**src/rtl/pipe_stage_reg_pkg.sv**
```systemverilog
// Shared pipeline definitions: per-stage payload layouts, stall-counter default
// and the encoding of the skid-buffer occupancy state.
package pipe_stage_reg_pkg;

    localparam int NPCOP_W       = 2;
    localparam int STALL_CNT_W   = 16;
    localparam int XLEN          = 32;
    localparam int REG_IDX_W     = 5;
    localparam int ALU_OP_W      = 4;

    // Occupancy encoded as {main valid, skid valid}; 2'b01 is unreachable.
    typedef enum logic [1:0] {
        ST_EMPTY = 2'b00,
        ST_ONE   = 2'b10,
        ST_TWO   = 2'b11
    } skid_state_e;

    typedef enum logic [NPCOP_W-1:0] {
        NPC_SEQ    = 2'd0,
        NPC_BRANCH = 2'd1,
        NPC_JAL    = 2'd2,
        NPC_JALR   = 2'd3
    } npc_op_e;

    typedef struct packed {
        logic [XLEN-1:0] pc;
        logic [XLEN-1:0] instr;
    } if_id_t;

    typedef struct packed {
        logic [XLEN-1:0]      pc;
        logic [XLEN-1:0]      rs1_val;
        logic [XLEN-1:0]      rs2_val;
        logic [XLEN-1:0]      imm;
        logic [REG_IDX_W-1:0] rd;
        logic [ALU_OP_W-1:0]  alu_op;
        npc_op_e              npc_op;
        logic                 alu_src_imm;
        logic                 mem_we;
        logic                 mem_re;
        logic                 reg_we;
    } id_ex_t;

    typedef struct packed {
        logic [XLEN-1:0]      pc;
        logic [XLEN-1:0]      alu_res;
        logic [XLEN-1:0]      store_data;
        logic [REG_IDX_W-1:0] rd;
        logic                 mem_we;
        logic                 mem_re;
        logic                 reg_we;
    } ex_mem_t;

    typedef struct packed {
        logic [XLEN-1:0]      pc;
        logic [XLEN-1:0]      wb_data;
        logic [REG_IDX_W-1:0] rd;
        logic                 reg_we;
    } mem_wb_t;

    localparam int IF_ID_W  = $bits(if_id_t);
    localparam int ID_EX_W  = $bits(id_ex_t);
    localparam int EX_MEM_W = $bits(ex_mem_t);
    localparam int MEM_WB_W = $bits(mem_wb_t);

endpackage

```
**src/rtl/pipe_stage_reg_sat_counter.sv**
```systemverilog
// Saturating up-counter with synchronous active-high clear.
module sat_counter #(
    parameter int W = 16
) (
    input  logic         clk,
    input  logic         rst,
    input  logic         inc,
    output logic [W-1:0] cnt
);

    always_ff @(posedge clk) begin
        if (rst) begin
            cnt <= '0;
        end else if (inc && (cnt != {W{1'b1}})) begin
            cnt <= cnt + W'(1);
        end
    end

endmodule

```
**src/rtl/pipe_stage_reg.sv**
```systemverilog
// Elastic inter-stage register: valid/ready handshake, synchronous flush,
// optional two-entry skid buffer (registered in_ready) and a stall counter.
module pipe_stage_reg
    import pipe_stage_reg_pkg::*;
#(
    parameter int DATA_W = 32,
    parameter int SKID   = 1,
    parameter int CNT_W  = STALL_CNT_W
) (
    input  logic              clk,
    input  logic              rst,
    input  logic              flush,
    input  logic              in_valid,
    output logic              in_ready,
    input  logic [DATA_W-1:0] in_data,
    output logic              out_valid,
    input  logic              out_ready,
    output logic [DATA_W-1:0] out_data,
    output logic [CNT_W-1:0]  stall_cnt
);

    logic in_xfer;
    logic out_xfer;

    assign in_xfer  = in_valid & in_ready;
    assign out_xfer = out_valid & out_ready;

    generate
        if (SKID != 0) begin : g_skid
            skid_state_e       state_q, state_d;
            logic [DATA_W-1:0] main_q, main_d;
            logic [DATA_W-1:0] skid_q, skid_d;

            always_ff @(posedge clk) begin
                if (rst) begin
                    state_q <= ST_EMPTY;
                    main_q  <= '0;
                    skid_q  <= '0;
                end else begin
                    state_q <= state_d;
                    main_q  <= main_d;
                    skid_q  <= skid_d;
                end
            end

            always_comb begin
                state_d = state_q;
                main_d  = main_q;
                skid_d  = skid_q;
                case (state_q)
                    ST_EMPTY: begin
                        if (in_xfer) begin
                            state_d = ST_ONE;
                            main_d  = in_data;
                        end
                    end
                    ST_ONE: begin
                        if (in_xfer && !out_xfer) begin
                            state_d = ST_TWO;
                            skid_d  = in_data;
                        end else if (!in_xfer && out_xfer) begin
                            state_d = ST_EMPTY;
                        end else if (in_xfer && out_xfer) begin
                            main_d  = in_data;
                        end
                    end
                    ST_TWO: begin
                        if (out_xfer) begin
                            state_d = ST_ONE;
                            main_d  = skid_q;
                        end
                    end
                    default: state_d = ST_EMPTY;
                endcase
                // Squash drops every held entry and whatever was accepted this cycle.
                if (flush) begin
                    state_d = ST_EMPTY;
                    main_d  = main_q;
                    skid_d  = skid_q;
                end
            end

            assign in_ready  = ~state_q[0];
            assign out_valid = state_q[1];
            assign out_data  = main_q;
        end else begin : g_noskid
            logic              valid_q;
            logic [DATA_W-1:0] data_q;

            always_ff @(posedge clk) begin
                if (rst) begin
                    valid_q <= 1'b0;
                    data_q  <= '0;
                end else if (flush) begin
                    valid_q <= 1'b0;
                end else if (in_xfer) begin
                    valid_q <= 1'b1;
                    data_q  <= in_data;
                end else if (out_xfer) begin
                    valid_q <= 1'b0;
                end
            end

            assign in_ready  = ~valid_q | out_ready;
            assign out_valid = valid_q;
            assign out_data  = data_q;
        end
    endgenerate

    sat_counter #(
        .W(CNT_W)
    ) u_stall_cnt (
        .clk(clk),
        .rst(rst),
        .inc(out_valid & ~out_ready),
        .cnt(stall_cnt)
    );

endmodule

```
**config.mk**
```make
export PLATFORM = ihp-sg13g2
export DESIGN_NAME = pipe_stage_reg
export DESIGN_NICKNAME = d
export VERILOG_FILES = /design/src/rtl/pipe_stage_reg_pkg.sv /design/src/rtl/pipe_stage_reg_sat_counter.sv /design/src/rtl/pipe_stage_reg.sv
export SDC_FILE = /design/constraint.sdc
export NUM_CORES = 1
export LEC_CHECK = 0
export BUFFER_PORTS_ARGS = -buffer_cell sg13g2_buf_4
export CAP_MARGIN = 20
export CELL_PAD_IN_SITES_DETAIL_PLACEMENT = 1
export CELL_PAD_IN_SITES_GLOBAL_PLACEMENT = 2
export CORE_MARGIN = 20
export CORE_UTILIZATION = 40
export CTS_BUF_LIST = sg13g2_buf_2
export DETAILED_ROUTE_END_ITERATION = 12
export GPL_TIMING_DRIVEN = 0
export PLACE_DENSITY_LB_ADDON = 0.08
export SYNTH_ARGS = -nofsm -noshare
export SYNTH_HDL_FRONTEND = slang
export SYNTH_SLANG_ARGS = --single-unit
```
**constraint.sdc**
```tcl
create_clock -name clk -period 3 [get_ports clk]
set_input_delay 0.6 -clock clk [delete_from_list [all_inputs] [get_ports clk]]
set_output_delay 0.6 -clock clk [all_outputs]
set_load 0.05 [all_outputs]
```
==> results of run 1 <==
==> worst max path at each step <==
stage          depth (start not counted)  slack, ns              start             endpoint
2_1_floorplan                          5       1.53          out_ready  u_stall_cnt.cnt[12]
3_3_place_gp                           6       1.19          out_ready    g_skid.skid_q[17]
3_5_place_dp                           7       1.06          out_ready    g_skid.skid_q[11]
4_1_cts                                7       1.42          out_ready    g_skid.skid_q[24]
5_1_grt                                6       1.29  g_skid.state_q[1]    g_skid.skid_q[17]
6_report                               7       1.45          out_ready    g_skid.skid_q[24]
==> synth_stat cells <==
library cell	n	area, um^2
and4_1	1	14.5
nor4_1	4	43.5
and3_1	1	12.7
or3_1	1	12.7
tiehi	1	7.26
nand3_1	5	45.4
nand2b_1	2	18.1
dfrbpq_1	82	4020
nand4_1	6	65.3
and2_1	1	9.07
buf_2	4	36.3
mux2_1	37	671
buf_1	24	174
nor2_1	78	566
nand2_1	69	501
a221oi_1	2	29.0
inv_1	8	43.5
nor3_1	38	345
a21oi_1	39	354
nor2b_1	9	81.6
o21ai_1	5	45.4
nor4_2	3	65.3
nand3b_1	1	12.7
or4_1	1	14.5
a22oi_1	1	10.8
==> sequential cells by signal, summed over array words and instances (netlist names) <==
register         cells
g_skid.skid_q       32
out_data            32
u_stall_cnt.cnt     16
g_skid.state_q       2
==> per-stage QoR <==
stage / total power [W] / setup slack [ns] / area [um^2] / utilization / std cells
2_1_floorplan: 0.00166 / 1.53 / 7780 / - / 504
3_3_place_gp: 0.00174 / 1.19 / 9020 / 0.524 / 589
3_5_place_dp: 0.00175 / 1.06 / 9190 / 0.534 / 613
4_1_cts: 0.00212 / 1.42 / 9420 / 0.547 / 644
5_1_grt: 0.00218 / 1.29 / 9420 / 0.547 / 644
6_report: 0.00210 / 1.45 / 9420 / 0.547 / 644
==> kinds of logic after synthesis <==
group,count (synthesis),share of synthesized area
simple gates,220,0.251
flops,82,0.558
compound gates,47,0.0610
mux,37,0.0933
buf+inv,36,0.0353
other cells,1,0.00101
==> placed cells by master (no fill, tap or decap), types with 6 or more instances in the layout <==
cell	count
buf_4	85
dfrbpq_1	82
tiehi	82
nor2_1	78
nand2_1	69
buf_1	48
a21oi_1	39
nor3_1	38
mux2_1	37
inv_1	22
buf_2	21
nor2b_1	9
nand4_1	6
==> area by class of cell <==
| cell class | instances | area [um^2] |
|---|---|---|
| clock inverter | 14 | 76.2 |
| sequential | 82 | 4020 |
| multi-input combinational | 304 | 2920 |
| timing repair buffer | 109 | 1410 |
| inverter | 8 | 43.5 |
| clock buffer | 17 | 154 |
| buffer | 28 | 210 |
| fill | 1186 | 7790 |
| tie | 82 | 595 |
==> power by group <==
group	switching (W)	internal [W]	total, W
clock	0.000259	0.000125	0.000384
combinational	0.000124	0.0000827	0.000207
sequential	0.0000119	0.00150	0.00151
total	0.000395	0.00171	0.00210
==> routing by layer <==
metal,share of wire,up-vias,routed length (um)
Metal1,-,1839,-
Metal2,0.57,1551,9320
Metal3,0.42,18,6810
Metal4,0.0046,0,75
Metal5,0,-,0
==> worst register-to-register path, stage by stage (launching register included) <==
cell and delay, ns:
dfrbpq_1 0.28, nor2b_1 0.31, or4_1 0.17, buf_1 0.12, buf_2 0.12, buf_1 0.18, nor2_1 0.09, nor3_1 0.10
==> impl_metrics.yaml, run 1 <==
outcome:
  outcome: "finished with violations"
  violations: "max-fanout violations"
global_route:
  grt_pass1_vias: 3710
  use_metal3: 0.112
  use_metal2: 0.195
  grt-busiest-layer: "Metal2"
  grt_max_degree: 17
  grt_pass1_wl_um: 25700
  gr-usage-all-layers: 0.0742
  metal4_usage: 0
  antenna_found_initial: 0
  grt_overflow: 0
floorplan:
  ios: 87
  die_height_um: 174
  initial_core_util: 0.418
  dieArea_mm2: 0.0303
  core_mm2: 0.0172
  rows: 34
  die_x_um: 174
  nWellTaps: 0
flow_run:
  cap_violations: 0
sta:
  finClkSkew_ns: 0.00993
  fmax_mhz: 646
  period_minus_slack_ns: 1.55
  tns_ns: 0
  setup_viol: 0
  max_slew_margin: 0.827
  period_share: 0.516
  drv_fanout: 1
  slew_violations: 0
  finalHoldViolCount: 0
  hold_ws_ns: 0.308
  grt_setup_unrepaired: "no"
  worst_pin_slew_ns: 0.433
setup_path:
  cp_common_cell: "buf_1"
  critical_path.top_delay_family: "simple AND/OR/NAND/NOR gates"
  crit_type: "in -> reg"
  cp.arrival_ns: 1.76
  cpMaxStageDelayCell: "nor3_1"
  worst-r2r-cell-count: 7
  crit_buf_inv: 3
  r2r_end: "out_data[19]"
  crit_path_end_kind: "register"
  reg2reg_slack_ns: 1.49
  crit_path_max_incr_delay_ns: 0.38
  r2r_start: "g_skid.state_q[1]"
  path_cells: "buf_4, nand2b_1, nor3_1, buf_1, buf_1, nand2_1, a21oi_1"
  worst-path-max-fanout: 8
  start_kind: "input pin"
  crit_required_ns: 3.21
placement:
  gp_congestion: 0.512
  dp_hpwl_um: 13000
  io_buffers: 85
min_path:
  holdPathEnd: "g_skid.skid_q[20]"
  hp-class: "reg -> reg"
  min_from: "g_skid.skid_q[20]"
  min_path_cells: 2
routing:
  first_pass_iters: 4
  via_count: 3408
  wl_per_cell_um: 25.2
  vias_per_cell: 5.29
  ant_nets: 0
  drc_errors: 0
  drt-total-wl_um: 16200
  drtIter0Drc: 138
finish:
  nets: 669
  syn_to_final_growth_pct: 30.9
  drive_above_1_share: 0.169
  antennaDiodeCount: 0
clocking:
  ctsResizeCount: 0
  cts_buffers: 17
  clockBufferDepth: 2
  root_buffer: "buf_2"
  cts_sinks: 82
  clk_pin_slew_worst_paths_ns: 0.07
  cts_tree: "built"
  htreeDepth: 4
  clkLatencyLatePin_ns: 0.34
  cts_hold_buf: 0
  postCtsSetupRepairBufs: 0
pwr:
  ir_drop_uv: 4160
  power.density_mw_per_mm2: 223
  p_leak_nw: 470
logic_synthesis:
  synth-seq-cells: 82
  synth.distinct_cells: 25
  synth_warnings: 1
  synth_cells: 423
  avgSynthCellArea_um2: 17.0
  synth_area_mm2: 0.00720
  ys_seq_area_frac: 0.558
No activity file was read; power rests on OpenSTA's default activity.
==> inputs of run 2 (changes only) <==
Settings changed: CORE_UTILIZATION 40 to 37.
Clock period 3 ns to 1.5 ns, I/O delays scaled along.
==> impl_metrics.yaml, run 2 (synthesis results as in run 1) <==
outcome:
  outcome: "finished with violations"
  violations: "max-fanout violations"
sta:
  period_share: 0.899
  grt_setup_unrepaired: "no"
  period_minus_slack_ns: 1.35
  slew_violations: 0
  drv_fanout: 1
  setup_viol: 0
  worst_pin_slew_ns: 0.353
  finalHoldViolCount: 0
  fin_ws_ns: 0.151
  fmax_mhz: 741
  max_slew_margin: 0.859
  finClkSkew_ns: 0.00785
setup_path:
  crit_required_ns: 1.70
  path_depth: 8
  worst-r2r-cell-count: 8
  critical_path.top_delay_family: "buffers and inverters"
  cp_common_cell: "buf_1"
  crit_path_max_incr_delay_ns: 0.25
  path_cells: "nor2b_2, buf_1, nor4_2, buf_2, buf_1, buf_1, nor2_1, nor3_1"
  cpMaxStageDelayCell: "dfrbpq_1"
  crit_type: "reg -> reg"
  worst-path-max-fanout: 8
  r2r_end: "out_data[17]"
  crit_path_end_kind: "register"
  start_kind: "register"
  cp.arrival_ns: 1.55
  r2r_start: "g_skid.state_q[1]"
  crit_buf_inv: 4
  reg2reg_slack_ns: 0.15
clocking:
  clkLatencyLatePin_ns: 0.33
  cts_hold_buf: 0
  htreeDepth: 4
  cts_tree: "built"
  root_buffer: "buf_2"
  cts_buffers: 17
  clockBufferDepth: 2
  clk_pin_slew_worst_paths_ns: 0.07
  cts_sinks: 82
min_path:
  hp-class: "in -> reg"
  min_path_cells: 3
  min_from: "in_data[13]"
  holdPathEnd: "g_skid.skid_q[13]"
routing:
  vias_per_cell: 5.10
  first_pass_iters: 4
  ant_nets: 0
  drc_errors: 0
  drt-total-wl_um: 16000
  via_count: 3308
  drtIter0Drc: 79
  wl_per_cell_um: 24.7
finish:
  syn_to_final_growth_pct: 31.5
  layout_commonest_cell: "buf_4"
  antennaDiodeCount: 0
  layout_common_cells: "buf_4 (85), dfrbpq_1 (82), tiehi (82)"
  final_util: 0.500
  drive_above_1_share: 0.173
  nets: 673
floorplan:
  ios: 87
  die_x_um: 179
  initial_core_util: 0.380
  rows: 36
  nWellTaps: 0
  dieArea_mm2: 0.0322
  die_height_um: 179
  core_mm2: 0.0189
pwr:
  p_leak_nw: 577
  power.density_mw_per_mm2: 444
  ir_drop_uv: 7880
placement:
  io_buffers: 85
  gp_congestion: 0.505
  place_ws_ns: -0.0984
  dp_hpwl_um: 13000
global_route:
  grt_overflow: 0
  grt_pass1_vias: 3736
  use_metal3: 0.113
  gr-usage-all-layers: 0.0692
  grt_pass1_wl_um: 24800
  use_metal2: 0.171
  grt-busiest-layer: "Metal2"
  antenna_found_initial: 0
  metal4_usage: 0
  grt_max_degree: 17
flow_run:
  cap_violations: 0
[run 2: cell types whose count changed in the layout (fill, tap and decap cells not counted), sizes merged]
| cell | delta |
|---|---|
| buf | +4 |
[run 2: area by class of cell]
class	count	area, um^2
Clock buffer	17	154
Fill cell	1311	9480
Sequential cell	82	4020
Inverter	8	43.5
Timing Repair Buffer	113	1440
Buffer	28	210
Tie cell	82	595
Clock inverter	14	76.2
Multi-Input combinational cell	304	2930
[run 2: what timing repair did]
item / CTS / global route
endpoints found under the setup margin: 22 / 13
setup buffers: 0 / 4
gates cloned: 0 / 0
pin swaps: 0 / 1
resized for setup: 2 / 0
[run 2: per-stage QoR]
stage / setup TNS (ns) / cell area [um^2] / hold WS [ns] / total power, W / cells
2_1_floorplan: 0 / 7780 / 0.277 / 0.00331 / 504
3_3_place_gp: 0 / 9020 / 0.286 / 0.00349 / 589
3_5_place_dp: -2.53 / 9190 / 0.289 / 0.00351 / 613
4_1_cts: 0 / 9430 / 0.104 / 0.00424 / 644
5_1_grt: 0 / 9460 / 0.0767 / 0.00435 / 648
6_report: 0 / 9460 / 0.130 / 0.00420 / 648
[run 2: worst max-delay path by stage]
| stage | slack (ns) | startpoint | endpoint |
|---|---|---|---|
| final | 0.15 | g_skid.state_q[1] | out_data[17] |
| after floorplan | 0.19 | u_stall_cnt.cnt[6] | u_stall_cnt.cnt[12] |
| after CTS | 0.07 | g_skid.state_q[1] | out_data[12] |
| after detailed placement | -0.1 | out_ready | g_skid.skid_q[12] |
| after global placement | 0.03 | out_ready | g_skid.skid_q[11] |
| after global routing | 0.01 | g_skid.state_q[1] | out_data[17] |
[run 2: power by group]
group | switching, W | internal, W | total [W]
Combinational | 0.000245 | 0.000167 | 0.000412
Clock | 0.000514 | 0.000249 | 0.000764
Sequential | 0.0000248 | 0.00300 | 0.00303
[run 2: worst reg2reg max path, stage by stage (launching register included)]
cell	delay (ns)
dfrbpq_1	0.25
nor2b_2	0.12
buf_1	0.08
nor4_2	0.14
buf_2	0.13
buf_1	0.12
buf_1	0.21
nor2_1	0.07
nor3_1	0.11
[run 2: routing by layer]
layer	part of all wire	wire, um	up-vias
Metal5	0	0	-
Metal4	0.0029	46	0
Metal3	0.45	7180	9
Metal2	0.55	8810	1454
Metal1	-	-	1845
==> inputs of run 3 (changes only) <==
Settings changed: CORE_ASPECT_RATIO set to 2, CTS_BUF_LIST sg13g2_buf_2 to sg13g2_buf_4 sg13g2_buf_8.
==> impl_metrics.yaml, run 3 (synthesis results as in run 1) <==
outcome:
  outcome: "finished with violations"
  violations: "max-fanout violations"
setup_path:
  cp.arrival_ns: 1.48
  cpMaxStageDelayCell: "dfrbpq_1"
  crit_required_ns: 1.60
  crit_path_end_kind: "register"
  crit_path_max_incr_delay_ns: 0.24
  crit_type: "reg -> reg"
  start_kind: "register"
  path_depth: 8
  worst-r2r-cell-count: 8
  critical_path.top_delay_family: "buffers and inverters"
  path_cells: "nor2b_2, buf_1, nor4_2, buf_2, buf_1, buf_1, nor2_1, nor3_1"
  cp_common_cell: "buf_1"
  reg2reg_slack_ns: 0.12
  worst-path-max-fanout: 8
  crit_buf_inv: 4
finish:
  layout_commonest_cell: "buf_4"
  layout_common_cells: "buf_4 (85), dfrbpq_1 (82), tiehi (82)"
  syn_to_final_growth_pct: 34.9
  final_util: 0.512
  drive_above_1_share: 0.173
  antennaDiodeCount: 0
  nets: 673
floorplan:
  ios: 87
  dieArea_mm2: 0.0329
  nWellTaps: 0
  die_height_um: 237
  die_x_um: 139
  core_mm2: 0.0190
  initial_core_util: 0.379
  rows: 51
sta:
  tns_ns: 0
  setup_viol: 0
  period_share: 0.918
  hold_ws_ns: 0.231
  grt_setup_unrepaired: "no"
  period_minus_slack_ns: 1.38
  worst_pin_slew_ns: 0.423
  slew_violations: 0
  finalHoldViolCount: 0
  fmax_mhz: 726
  fin_ws_ns: 0.122
  drv_fanout: 1
  max_slew_margin: 0.831
  finClkSkew_ns: 0.00330
global_route:
  grt_overflow: 0
  grt_max_degree: 17
  grt_pass1_vias: 3653
  gr-usage-all-layers: 0.0724
  grt_pass1_wl_um: 25800
  antenna_found_initial: 0
routing:
  first_pass_iters: 4
  vias_per_cell: 5.25
  drc_errors: 0
  metal3WireLength_um: 6520
  ant_nets: 0
  via_count: 3399
  wl_per_cell_um: 25.5
  metal2_length_um: 9860
  drtIter0Drc: 169
  drt-total-wl_um: 16600
  wl_metal4_um: 178
min_path:
  hp-class: "in -> reg"
  min_path_cells: 2
pwr:
  fin_total_pwr_w: 0.00493
  power.density_mw_per_mm2: 508
  ir_drop_uv: 3170
  p_switching_w: 0.000875
  switching_share: 0.177
  intPower_w: 0.00406
  seq_power_share: 0.621
  p_leak_nw: 571
  p_comb_frac: 0.084
  clkPwrFrac: 0.295
placement:
  io_buffers: 85
  dp_hpwl_um: 13800
  place_ws_ns: -0.0734
  gp_congestion: 0.517
clocking:
  htreeDepth: 4
  cts_sinks: 82
  cts_tree: "built"
  root_buffer: "buf_8"
  clockBufferDepth: 2
  cts_buffers: 17
  clk_pin_slew_worst_paths_ns: 0.03
  clkLatencyLatePin_ns: 0.23
flow_run:
  cap_violations: 0
==> run 3: changes by cell type in the layout (fill, tap and decap cells not counted) <==
cell and delta:
buf_2 -17, buf_8 +17
==> run 3: layout make-up <==
type	instances	area [um^2]
fill	1307	9260
sequential	82	4020
multi-input combinational	304	2930
timing repair buffer	113	1440
tie	82	595
clock buffer	17	401
buffer	28	210
clock inverter	14	76.2
inverter	8	43.5
==> run 3: worst paths after layout <==
path,startpoint,end
worst max-delay path,g_skid.state_q[1],out_data[6]
worst min register to register,g_skid.skid_q[3],g_skid.skid_q[3]
worst max register to register,g_skid.state_q[1],out_data[6]
worst min-delay path,flush,g_skid.state_q[1]
==> run 3: layer usage <==
layer   vias to the layer above  GRT usage  part of all wire
Metal5                        -          0                 0
Metal4                        0   0.000577             0.011
Metal3                       24     0.0976              0.39
Metal2                     1531      0.207              0.60
Metal1                     1844          -                 -
==> run 3: timing repair <==
| action | in CTS | in global routing |
|---|---|---|
| cloned | 0 | 0 |
| setup buffers | 0 | 4 |
| pin swaps | 0 | 1 |
| hold buffers | 0 | 0 |
| setup endpoints to repair | 5 | 11 |
| gates resized for setup | 2 | 0 |
==> run 3: power groups by stage <==
stage | combinational (W) | clock, W | sequential, W
2_1_floorplan | 0.000134 | 0 | 0.00318
3_3_place_gp | 0.000398 | 0 | 0.00309
3_5_place_dp | 0.000417 | 0 | 0.00309
4_1_cts | 0.000418 | 0.00149 | 0.00306
5_1_grt | 0.000455 | 0.00158 | 0.00307
6_report | 0.000415 | 0.00146 | 0.00306
==> run 3: metrics by stage <==
stage,instances,instance area [um^2]
final,648,9710
after global placement,589,9020
after detailed placement,613,9190
after CTS,644,9680
after global routing,648,9710
after floorplan,504,7780
